==> src/rtl/nec_prefetch_pkg.sv <==
// Shared types for the nec_prefetch instruction queue.
// Build option: define NEC_PREFETCH_WORD_EN for a 16-bit fetch bus; the default
// build uses an 8-bit bus that fetches one byte per acknowledge.
package nec_prefetch_pkg;

  localparam int unsigned IPQ_DEPTH = 8;

`ifdef NEC_PREFETCH_WORD_EN
  localparam bit WordFetch = 1'b1;
`else
  localparam bit WordFetch = 1'b0;
`endif

  typedef enum logic [1:0] {
    StHalt,
    StIdle,
    StReq,
    StDiscard
  } prefetch_state_e;

endpackage

==> src/rtl/nec_prefetch.sv <==
// nec_prefetch: 8-byte address-indexed prefetch window for nec_decode.
// Fetches code bytes over a single-outstanding req/ack bus and reports how many
// bytes are valid from the decoder's pc. Bus width is set by NEC_PREFETCH_WORD_EN
// (defined: 16-bit word fetches, undefined: 8-bit byte fetches).
module nec_prefetch
  import nec_prefetch_pkg::*;
(
  input  logic            clk,
  input  logic            reset_n,
  input  logic            ce,
  input  logic [15:0]     pc,
  input  logic            flush,
  input  logic [15:0]     flush_pc,
  output logic [7:0][7:0] ipq,
  output logic [3:0]      ipq_len,
  output logic            bus_req,
  output logic [15:0]     bus_addr,
  input  logic            bus_ack,
  input  logic [15:0]     bus_data
);

  prefetch_state_e state_q, state_d;
  logic [15:0]     fetch_pc_q, fetch_pc_d;
  logic            bus_req_q, bus_req_d;
  logic [15:0]     bus_addr_q, bus_addr_d;
  logic [7:0][7:0] ipq_q, ipq_d;

  logic [15:0] fill_now, fill_acked, fetch_pc_acked;
  logic [3:0]  free_now, need_now, len_acked, free_acked, need_acked;
  logic [2:0]  wr_idx, wr_idx_hi;
  logic        ack_take;
  logic        unused_fill_hi;

  // Word-aligned fetch address on the 16-bit bus, byte address on the 8-bit bus.
  function automatic logic [15:0] fetch_addr(input logic [15:0] a);
    return WordFetch ? {a[15:1], 1'b0} : a;
  endfunction

  // Occupancy now and as it would be after taking the current acknowledge.
  always_comb begin
    fill_now       = fetch_pc_q - pc;
    ipq_len        = (state_q == StHalt) ? 4'd0 : fill_now[3:0];
    free_now       = 4'(IPQ_DEPTH) - ipq_len;
    // An odd fetch_pc only yields the high byte of its word.
    need_now       = (WordFetch && !fetch_pc_q[0]) ? 4'd2 : 4'd1;
    fetch_pc_acked = fetch_pc_q + 16'(need_now);
    fill_acked     = fetch_pc_acked - pc;
    len_acked      = fill_acked[3:0];
    free_acked     = 4'(IPQ_DEPTH) - len_acked;
    need_acked     = (WordFetch && !fetch_pc_acked[0]) ? 4'd2 : 4'd1;
  end

  // The window never exceeds 8 bytes, so only the low nibble of the distance matters.
  assign unused_fill_hi = ^{fill_now[15:4], fill_acked[15:4]};

  assign wr_idx    = fetch_pc_q[2:0];
  assign wr_idx_hi = wr_idx + 3'd1;
  // Flush wins over a coincident ack: that data is dropped.
  assign ack_take  = (state_q == StReq) && bus_ack && !flush;

  // Byte write decoder into the window.
  always_comb begin
    ipq_d = ipq_q;
    if (ack_take) begin
      if (!WordFetch) begin
        ipq_d[wr_idx] = bus_data[7:0];
      end else if (fetch_pc_q[0]) begin
        ipq_d[wr_idx] = bus_data[15:8];
      end else begin
        ipq_d[wr_idx]    = bus_data[7:0];
        ipq_d[wr_idx_hi] = bus_data[15:8];
      end
    end
  end

  // Fetch sequencing: next state, fetch pointer and bus request.
  always_comb begin
    state_d    = state_q;
    fetch_pc_d = fetch_pc_q;
    bus_req_d  = bus_req_q;
    bus_addr_d = bus_addr_q;
    if (flush) begin
      fetch_pc_d = flush_pc;
    end
    case (state_q)
      StHalt: begin
        if (flush) state_d = StIdle;
      end
      StIdle: begin
        if (!flush && free_now >= need_now) begin
          bus_req_d  = 1'b1;
          bus_addr_d = fetch_addr(fetch_pc_q);
          state_d    = StReq;
        end
      end
      StReq: begin
        if (flush) begin
          // A fetch cannot be aborted: keep requesting and drop its data later.
          if (bus_ack) begin
            bus_req_d = 1'b0;
            state_d   = StIdle;
          end else begin
            state_d = StDiscard;
          end
        end else if (bus_ack) begin
          fetch_pc_d = fetch_pc_acked;
          if (free_acked >= need_acked) begin
            bus_addr_d = fetch_addr(fetch_pc_acked);
          end else begin
            bus_req_d = 1'b0;
            state_d   = StIdle;
          end
        end
      end
      StDiscard: begin
        if (bus_ack) begin
          bus_req_d = 1'b0;
          state_d   = StIdle;
        end
      end
      default: begin
        state_d   = StHalt;
        bus_req_d = 1'b0;
      end
    endcase
  end

  // State registers, advanced only on enabled edges.
  always_ff @(posedge clk or negedge reset_n) begin
    if (!reset_n) begin
      state_q    <= StHalt;
      fetch_pc_q <= 16'h0000;
      bus_req_q  <= 1'b0;
      bus_addr_q <= 16'h0000;
      ipq_q      <= '0;
    end else if (ce) begin
      state_q    <= state_d;
      fetch_pc_q <= fetch_pc_d;
      bus_req_q  <= bus_req_d;
      bus_addr_q <= bus_addr_d;
      ipq_q      <= ipq_d;
    end
  end

  assign ipq      = ipq_q;
  assign bus_req  = bus_req_q;
  assign bus_addr = bus_addr_q;

endmodule
==> config.mk <==
export PLATFORM = ihp-sg13g2
export DESIGN_NAME = nec_prefetch
export DESIGN_NICKNAME = d
export VERILOG_FILES = /design/src/rtl/nec_prefetch_pkg.sv /design/src/rtl/nec_prefetch.sv
export SDC_FILE = /design/constraint.sdc
export NUM_CORES = 1
export LEC_CHECK = 0
export ABC_AREA = 1
export BUFFER_PORTS_ARGS = -buffer_cell sg13g2_buf_2
export CAP_MARGIN = 25
export CORE_ASPECT_RATIO = 0.6
export CORE_MARGIN = 20
export CORE_UTILIZATION = 40
export CTS_CLUSTER_DIAMETER = 200
export CTS_CLUSTER_SIZE = 4
export DETAILED_ROUTE_END_ITERATION = 12
export PLACE_DENSITY = 0.61
export SLEW_MARGIN = 15
export SYNTH_ARGS = -nofsm -noshare
export SYNTH_HDL_FRONTEND = slang
export SYNTH_SLANG_ARGS = --single-unit
==> constraint.sdc <==
create_clock -name clk -period 2.1 [get_ports clk]
set_input_delay 0 -clock clk [delete_from_list [all_inputs] [get_ports clk]]
set_output_delay 0 -clock clk [all_outputs]
set_load 0.01 [all_outputs]
==> results of run 1 <==
[layer usage]
metal / GRT usage / vias to the layer above / part of all wire
Metal5: 0 / - / 0
Metal4: 0 / 0 / 0.0080
Metal3: 0.131 / 32 / 0.47
Metal2: 0.181 / 1867 / 0.52
Metal1: - / 2133 / -
[layout make-up]
class	count	area, µm²
Clock buffer	17	749
Timing Repair Buffer	190	1770
Clock inverter	13	70.8
Multi-Input combinational cell	340	2980
Inverter	42	234
Sequential cell	99	4850
Fill cell	1100	8910
[cell usage after synthesis, drive strengths merged]
master / instances
nor3: 7
o21ai: 90
xnor2: 16
a221oi: 4
nand2: 114
a22oi: 16
nand3: 6
a21o: 2
a21oi: 29
nand4: 2
nand2b: 3
nor2: 44
inv: 42
nor2b: 3
buf: 21
and2: 4
dfrbpq: 99
[per-stage QoR]
step	hold slack (ps)	total power, µW	utilization
after floorplan	97.0	4090	-
after global placement	200	4680	0.488
after detailed placement	203	4720	0.488
after CTS	6.26	6490	0.545
after global routing	33.6	6730	0.545
final	26.3	6440	0.545
[power breakdown]
| part | switching [µW] | internal, µW |
|---|---|---|
| registers | 196 | 3220 |
| logic | 747 | 539 |
| clock network | 584 | 1160 |
[repair_timing]
action | in CTS | in global routing
endpoints found under the hold margin | 19 | 0
hold buffers | 18 | 0
gates resized for setup | 0 | 0
setup endpoints to repair | 0 | 0
[final timing paths]
check	from	to	cells after the start
hold reg to reg	ipq[63]	ipq[63]	2
max in group asynchronous	reset_n	ipq[5]	5
hold / removal	flush_pc[14]	fetch_pc_q[14]	4
min in group asynchronous	reset_n	ipq[46]	2
setup reg to reg	fetch_pc_q[0]	bus_addr[5]	13
setup / recovery	fetch_pc_q[0]	bus_addr[5]	13
[state kept, by name, summed over array words and instances (netlist names)]
| register | count |
|---|---|
| state_q | 2 |
| fetch_pc_q | 16 |
| ipq | 64 |
| bus_addr | 16 |
| bus_req | 1 |
[kinds of logic after synthesis]
family / Yosys count / synth area share
DFF: 99 / 0.588
xor gates and xnor gates: 16 / 0.0282
and+or+nand+nor: 183 / 0.171
buffers and inverters: 63 / 0.0508
AOI/OAI and AO/OA: 141 / 0.162
[critical path, stage by stage (launching register included)]
cell,delay [ps]
dfrbpq_1,260
inv_1,120
nand2_1,80
nand2_1,60
o21ai_1,70
xnor2_1,150
nor2b_1,130
nand3_1,100
nand2_1,50
o21ai_1,130
nand2_1,200
buf_1,220
nand2_1,90
o21ai_1,40
==> results.sh, run 1 <==
export IMPL_status="finished with violations"
export IMPL_violations="fanout limit"
export IMPL_antenna_cells=0
export IMPL_drt_iter0_markers=166
export IMPL_synth_fp_nets=555
export IMPL_grt_ovfl_total=0
export IMPL_p_per_area_nw_per_um2=604
export IMPL_grt_pass1_vias=4272
export IMPL_viasPerCell=5.75
export IMPL_tightest_slew_ps=282
export IMPL_setup_viol=0
export IMPL_cts_sinks=99
export IMPL_maxSlewViolCount=0
export IMPL_post_synth_cell_area_avg_um2=16.4
export IMPL_clk_latency_ps=290
export IMPL_fin_tns_setup_ps=0
export IMPL_cts_root_buf="buf_8"
export IMPL_total_leakage_power_uw=0.624
export IMPL_period_share=0.871
export IMPL_layout_common_cells="120 x buf_2, 113 x nand2_1, 99 x dfrbpq_1"
export IMPL_drcViolationCount=0
export IMPL_dpl_cell_count=653
export IMPL_routed_via_count=4032
export IMPL_synth_top_area_frac=0.588
export IMPL_post_cts_setup_buffers=0
export IMPL_placed_area_um2=9540
export IMPL_nets=743
export IMPL_die_w_um=225
export IMPL_num_io_pins=138
export IMPL_critPathKind="flip-flop to flip-flop"
export IMPL_core_um2=19600
export IMPL_routed_wl_metal4_um=157
export IMPL_path_clk_slew_ps=30
export IMPL_yosys_top_cells_area="dfrbpq_1 59%, nand2_1 9.9%, o21ai_1 9.9%"
export IMPL_worst_slack_ps=271
export IMPL_wl_metal3_mm=9.12
export IMPL_skew_ps=3.44
export IMPL_htree_levels=4
export IMPL_synth_largest_area_cell="dfrbpq_1"
export IMPL_dp_hpwl_mm=15.5
export IMPL_die_h_um=151
export IMPL_final_cells=701
export IMPL_grt_setup_unrepaired="false"
export IMPL_place_gp_congestion=0.508
export IMPL_layout_commonest_cell="buf_2"
export IMPL_irDropWorstVdd_uv=12500
export IMPL_critPathLaunchType="flip-flop"
export IMPL_syn_area_um2=8240
export IMPL_fmax_mhz=547
export IMPL_tritoncts="built"
export IMPL_final_area_um2=10700
export IMPL_drt_total_wl_mm=19.5
export IMPL_cp_max_fo=8
export IMPL_finalCriticalPeriod_ps=1830
export IMPL_finalHoldViolations=0
export IMPL_first_pass_iters=4
export IMPL_start_util=0.422
export IMPL_clockBufferDepth=2
export IMPL_rows=28
export IMPL_drtAntennaViolNets=0
export IMPL_io_buffers=117
export IMPL_worst_r2r_setup_slack_ps=270
export IMPL_hp_class="input port to flip-flop"
export IMPL_die_area_um2=34100
export IMPL_drive_gt1_frac=0.207
export IMPL_drv_fanout=1
export IMPL_n_tap_cell=0
export IMPL_syn_to_final_growth_pct=29.2
export IMPL_ys_warnings_count=1
export IMPL_wl_metal2_mm=10.2
export IMPL_cp_arrival_ps=1990
export IMPL_synth_cell_types=23
export IMPL_worstPathRequired_ps=2260
export IMPL_cts_buffers=17
export IMPL_netlist_instances=502
export IMPL_avgRoutedWirePerCell_um=27.8
export IMPL_ys_seq_area_frac=0.588
export IMPL_grtUsageTotal=0.0766
export IMPL_antenna_found_initial=0
export IMPL_critPathCaptureType="flip-flop"
export IMPL_grt_max_degree=17
export IMPL_place_ws_ps=243
export IMPL_maxSlewHeadroom=0.887
export IMPL_grt_pass1_wl_mm=29.9
export IMPL_cap_violations=0
export IMPL_synth_seq_cells=99
No activity file was read; power rests on OpenSTA's default activity.
==> run 2: changes to the inputs <==
- GPL_TIMING_DRIVEN: default -> 0
==> run 2 against run 1 <==
  * The flow still finishes with violations (fanout limit)
  * Critical path depth fell by 1
  * Setup slack got worse by 61 ps
  * Clock skew rose by 2.6 ps
  * Clock power barely moved
  * Flip-flop and latch count did not move
  * Combinational power rose by 7%
  * Largest power group unchanged
  * Worst hold slack got worse by 1.4 ps
  * Routed wire length rose by 9.6%
==> results.sh, run 2 (same netlist as run 1, synthesis figures left out) <==
export IMPL_final_area_um2=10900
export IMPL_fmax_mhz=529
export IMPL_period_share=0.900
export IMPL_status="finished with violations"
export IMPL_total_leakage_power_uw=0.613
export IMPL_maxSlewHeadroom=0.882
export IMPL_die_h_um=151
export IMPL_hold_depth=4
export IMPL_setup_viol=0
export IMPL_critPathLaunchType="flip-flop"
export IMPL_drive_gt1_frac=0.241
export IMPL_drtAntennaViolNets=0
export IMPL_antenna_found_initial=0
export IMPL_irDropWorstVdd_uv=6370
export IMPL_skew_ps=6.03
export IMPL_io_buffers=117
export IMPL_hp_class="input port to flip-flop"
export IMPL_cap_violations=0
export IMPL_layout_common_cells="137 x buf_2, 109 x nand2_1, 98 x dfrbpq_1"
export IMPL_place_ws_ps=-332
export IMPL_reg2reg_depth=12
export IMPL_grt_ovfl_total=0
export IMPL_wl_metal2_mm=10.8
export IMPL_finalHoldViolations=0
export IMPL_cp_arrival_ps=2050
export IMPL_largest_reg_flops=64
export IMPL_placed_area_um2=9550
export IMPL_routed_via_count=4182
export IMPL_nets=761
export IMPL_routed_wl_metal4_um=464
export IMPL_cts_sinks=99
export IMPL_grt_max_degree=17
export IMPL_antenna_cells=0
export IMPL_grtUsageTotal=0.0819
export IMPL_grt_pass1_wl_mm=31.9
export IMPL_dp_hpwl_mm=16.7
export IMPL_top_layer_used="Metal4"
export IMPL_drt_iter0_markers=165
export IMPL_violations="fanout limit"
export IMPL_core_um2=19600
export IMPL_tightest_slew_ps=296
export IMPL_syn_to_final_growth_pct=31.8
export IMPL_p_per_area_nw_per_um2=600
export IMPL_cts_root_buf="buf_8"
export IMPL_place_gp_congestion=0.508
export IMPL_maxSlewViolCount=0
export IMPL_rows=28
export IMPL_grt_pass1_vias=4369
export IMPL_drv_fanout=1
export IMPL_clockBufferDepth=2
export IMPL_worstPathRequired_ps=2260
export IMPL_critPathCaptureType="flip-flop"
export IMPL_wl_metal3_mm=10.1
export IMPL_avgRoutedWirePerCell_um=29.8
export IMPL_die_w_um=225
export IMPL_start_util=0.422
export IMPL_first_pass_iters=4
export IMPL_cts_buffers=17
export IMPL_grt_setup_unrepaired="false"
export IMPL_viasPerCell=5.82
export IMPL_drt_total_wl_mm=21.4
export IMPL_htree_levels=4
export IMPL_path_clk_slew_ps=30
export IMPL_layout_commonest_cell="buf_2"
export IMPL_cp_max_fo=8
export IMPL_critPathKind="flip-flop to flip-flop"
export IMPL_nFillCells=1085
export IMPL_tritoncts="built"
export IMPL_num_io_pins=138
export IMPL_drcViolationCount=0
export IMPL_n_tap_cell=0
export IMPL_die_area_um2=34100
export IMPL_finalCriticalPeriod_ps=1890
export IMPL_clk_latency_ps=290
export IMPL_worst_slack_ps=210
-- run 2: through the flow --
| step | utilization | instances | power, µW | TNS, ps | hold WS (ps) |
|---|---|---|---|---|---|
| 2_1_floorplan | - | 502 | 4090 | 0 | 97.0 |
| 3_3_place_gp | 0.476 | 619 | 4690 | 0 | 186 |
| 3_5_place_dp | 0.488 | 653 | 4780 | -13430 | 193 |
| 4_1_cts | 0.546 | 700 | 6560 | 0 | 0.423 |
| 5_1_grt | 0.556 | 719 | 6820 | 0 | 12.6 |
| 6_report | 0.556 | 719 | 6530 | 0 | 24.9 |
-- run 2: final timing paths --
check / startpoint / endpoint / slack (ps)
worst max-delay path: fetch_pc_q[2] / bus_addr[15] / 210
worst min-delay path: flush_pc[12] / fetch_pc_q[12] / 20
worst max register to register: fetch_pc_q[2] / bus_addr[15] / 210
worst min register to register: ipq[54] / ipq[54] / 290
max in group asynchronous: reset_n / ipq[20] / 1450
min in group asynchronous: reset_n / fetch_pc_q[14] / 60
-- run 2: area by class of cell --
class,instances,area [µm²],share of cell area
inverters,42,241,0.0222
plain buffers,21,191,0.0175
clock inverters,13,70.8,0.00651
repair buffers,187,1770,0.163
clock buffers,17,749,0.0689
flip-flops and latches,99,4850,0.446
multi-input cells,340,3000,0.276
-- run 2: repair_timing --
action	4_1_cts	5_1_grt
hold buffers	17	0
pin swaps	1	6
endpoints found under the hold margin	17	0
resized for setup	10	15
endpoints found under the setup margin	70	74
setup buffers	0	19
-- run 2: report_power, final --
| group | switching [µW] | internal, µW |
|---|---|---|
| combinational | 807 | 572 |
| sequential | 188 | 3220 |
| clock | 584 | 1160 |
| total | 1580 | 4950 |
-- run 2: worst max-delay path: stages, from the launching register on --
cell and delay (ps):
dfrbpq_1 230, inv_1 170, nor3_2 180, nand4_1 130, buf_2 120, nor3_2 160, nand4_1 150, buf_4 120
nor3_2 120, nand3_1 110, nand2_1 80, nand2_1 80, a21oi_1 100
-- run 2: metal layers --
layer / global-route usage / vias to the layer above
Metal2: 0.190 / 1939
Metal3: 0.142 / 78
Metal5: 0 / -
Metal4: 0 / 0
Metal1: - / 2165
==> run 3: changes to the inputs <==
- CORE_UTILIZATION: 40 -> 50
- PLACE_DENSITY: 0.61 -> 0.75
==> run 3 against run 2 <==
  * The flow still finishes with violations (fanout limit)
  * Clock skew is essentially flat
  * Highest routed layer unchanged
  * Core utilization grew 14 points
  * Via count grew 3.8%
  * Die area shrank 16%
  * Largest power group unchanged
==> results.sh, run 3 (same netlist as run 1, synthesis figures left out) <==
export IMPL_largest_reg_flops=64
export IMPL_layout_common_cells="131 x buf_2, 110 x nand2_1, 98 x dfrbpq_1"
export IMPL_irDropWorstVdd_uv=7880
export IMPL_grt_max_degree=17
export IMPL_finalPower_uw=6560
export IMPL_cts_sinks=99
export IMPL_cp_arrival_ps=2170
export IMPL_critPathLaunchType="flip-flop"
export IMPL_clk_latency_ps=300
export IMPL_maxSlewHeadroom=0.890
export IMPL_die_w_um=206
export IMPL_multi_input_area_um2=2990
export IMPL_path_cells="inv_1 > nor2_1 > buf_2 > buf_4 > inv_4 > nor2_1 > inv_1 > nor2_1 > inv_1 > nor2_2 > inv_4 > nor2_2 > nand2_1 > buf_2 > buf_1 > o21ai_1"
export IMPL_violations="fanout limit"
export IMPL_setup_viol=0
export IMPL_first_pass_iters=4
export IMPL_cp_max_fo=8
export IMPL_rows=25
export IMPL_cts_buffers=17
export IMPL_routed_via_count=4339
export IMPL_hp_class="input port to flip-flop"
export IMPL_period_share=0.962
export IMPL_clockBufferDepth=2
export IMPL_slowest_stage="dfrbpq_2"
export IMPL_finalHoldViolations=0
export IMPL_worst_slack_ps=80.2
export IMPL_swShare=0.245
export IMPL_antenna_cells=0
export IMPL_core_um2=15600
export IMPL_slowest_delay_ps=210
export IMPL_place_gp_congestion=0.512
export IMPL_grtUsageTotal=0.0980
export IMPL_skew_ps=6.26
export IMPL_final_area_um2=10900
export IMPL_p_int_uw=4950
export IMPL_total_leakage_power_uw=0.381
export IMPL_viasPerCell=6.04
export IMPL_path_clk_slew_ps=30
export IMPL_grt_pass1_wl_mm=31.4
export IMPL_syn_to_final_growth_pct=31.6
export IMPL_maxSlewViolCount=0
export IMPL_htree_levels=4
export IMPL_grt_ovfl_total=0
export IMPL_start_util=0.527
export IMPL_drt_total_wl_mm=21.5
export IMPL_tightest_slew_ps=275
export IMPL_avgRoutedWirePerCell_um=29.9
export IMPL_die_area_um2=28700
export IMPL_critPathCaptureType="flip-flop"
export IMPL_drt_iter0_markers=321
export IMPL_tritoncts="built"
export IMPL_die_h_um=139
export IMPL_nFillCells=720
export IMPL_worstPathRequired_ps=2250
export IMPL_power_share_clock=0.264
export IMPL_p_sw_uw=1610
export IMPL_status="finished with violations"
export IMPL_comb_power_share=0.216
export IMPL_nets=760
export IMPL_dp_hpwl_mm=16.4
export IMPL_grt_pass1_vias=4311
export IMPL_num_io_pins=138
export IMPL_critPathKind="flip-flop to flip-flop"
export IMPL_drcViolationCount=0
export IMPL_cap_violations=0
export IMPL_layout_commonest_cell="buf_2"
export IMPL_regArea_um2=4850
export IMPL_whs_ps=26.0
export IMPL_p_per_area_nw_per_um2=604
export IMPL_io_buffers=117
export IMPL_fmax_mhz=495
export IMPL_finalCriticalPeriod_ps=2020
export IMPL_drtAntennaViolNets=0
export IMPL_drive_gt1_frac=0.234
export IMPL_place_ws_ps=-321
export IMPL_placed_area_um2=9550
export IMPL_pwr_share_seq=0.519
export IMPL_cts_root_buf="buf_8"
export IMPL_drv_fanout=1
export IMPL_n_tap_cell=0
export IMPL_antenna_found_initial=0
run 3: cell types whose count changed in the layout (fill, tap and decap cells not counted):
cell,delta
buf_1,+3
buf_8,-1
dlygate4sd3_1,-1
inv_1,+1
buf_4,+4
nand2_2,-1
buf_2,-6
inv_2,-1
nand2_1,+1
run 3: area by class of cell:
type / instances / area share
clock buffer: 17 / 0.0691
clock inverter: 13 / 0.00652
inverter: 42 / 0.0221
timing repair buffer: 186 / 0.162
sequential: 99 / 0.447
buffer: 21 / 0.0174
multi-input combinational: 340 / 0.276
run 3: layer usage:
layer	GRT usage	up-vias	wire length (µm)	part of all wire
Metal1	-	2165	-	-
Metal2	0.237	2044	11000	0.51
Metal3	0.163	130	9810	0.46
Metal4	0	0	670	0.031
Metal5	0	-	0	0
run 3: final timing paths:
path,startpoint,endpoint,slack (ps),depth (start not counted)
min in group asynchronous,reset_n,fetch_pc_q[14],70,2
worst min-delay path,flush_pc[12],fetch_pc_q[12],30,4
worst min register to register,ipq[33],ipq[33],290,2
max in group asynchronous,reset_n,ipq[14],1280,5
worst max-delay path,state_q[1],ipq[6],80,16
worst max register to register,state_q[1],ipq[6],80,16
run 3: power groups by stage:
stage | combinational (µW) | sequential, µW | clock (µW)
CTS | 1390 | 3400 | 1750
global route | 1560 | 3440 | 1810
global placement | 1260 | 3410 | 0
floorplan | 623 | 3460 | 0
detailed placement | 1350 | 3420 | 0
finish | 1420 | 3410 | 1730
run 3: metrics by stage:
step	TNS, ps	util	std cells
2_1_floorplan	0	-	502
3_3_place_gp	0	0.595	619
3_5_place_dp	-12580	0.610	653
4_1_cts	0	0.681	699
5_1_grt	-21.0	0.693	718
6_report	0	0.693	718
run 3: timing repair:
action                                  4_1_cts  5_1_grt
endpoints found under the hold margin        16        0
setup buffers                                 0       19
cloned                                        0        0
gates resized for setup                       9       13
pin swaps                                     0        5
hold buffers                                 16        0
endpoints found under the setup margin       70       64
run 3: worst max-delay path: cells and delay by family (launching register included):
| family | cells | cell delay, ps |
|---|---|---|
| buf+inv | 9 | 870 |
| simple gates | 6 | 660 |
| flops | 1 | 210 |
| compound gates | 1 | 130 |
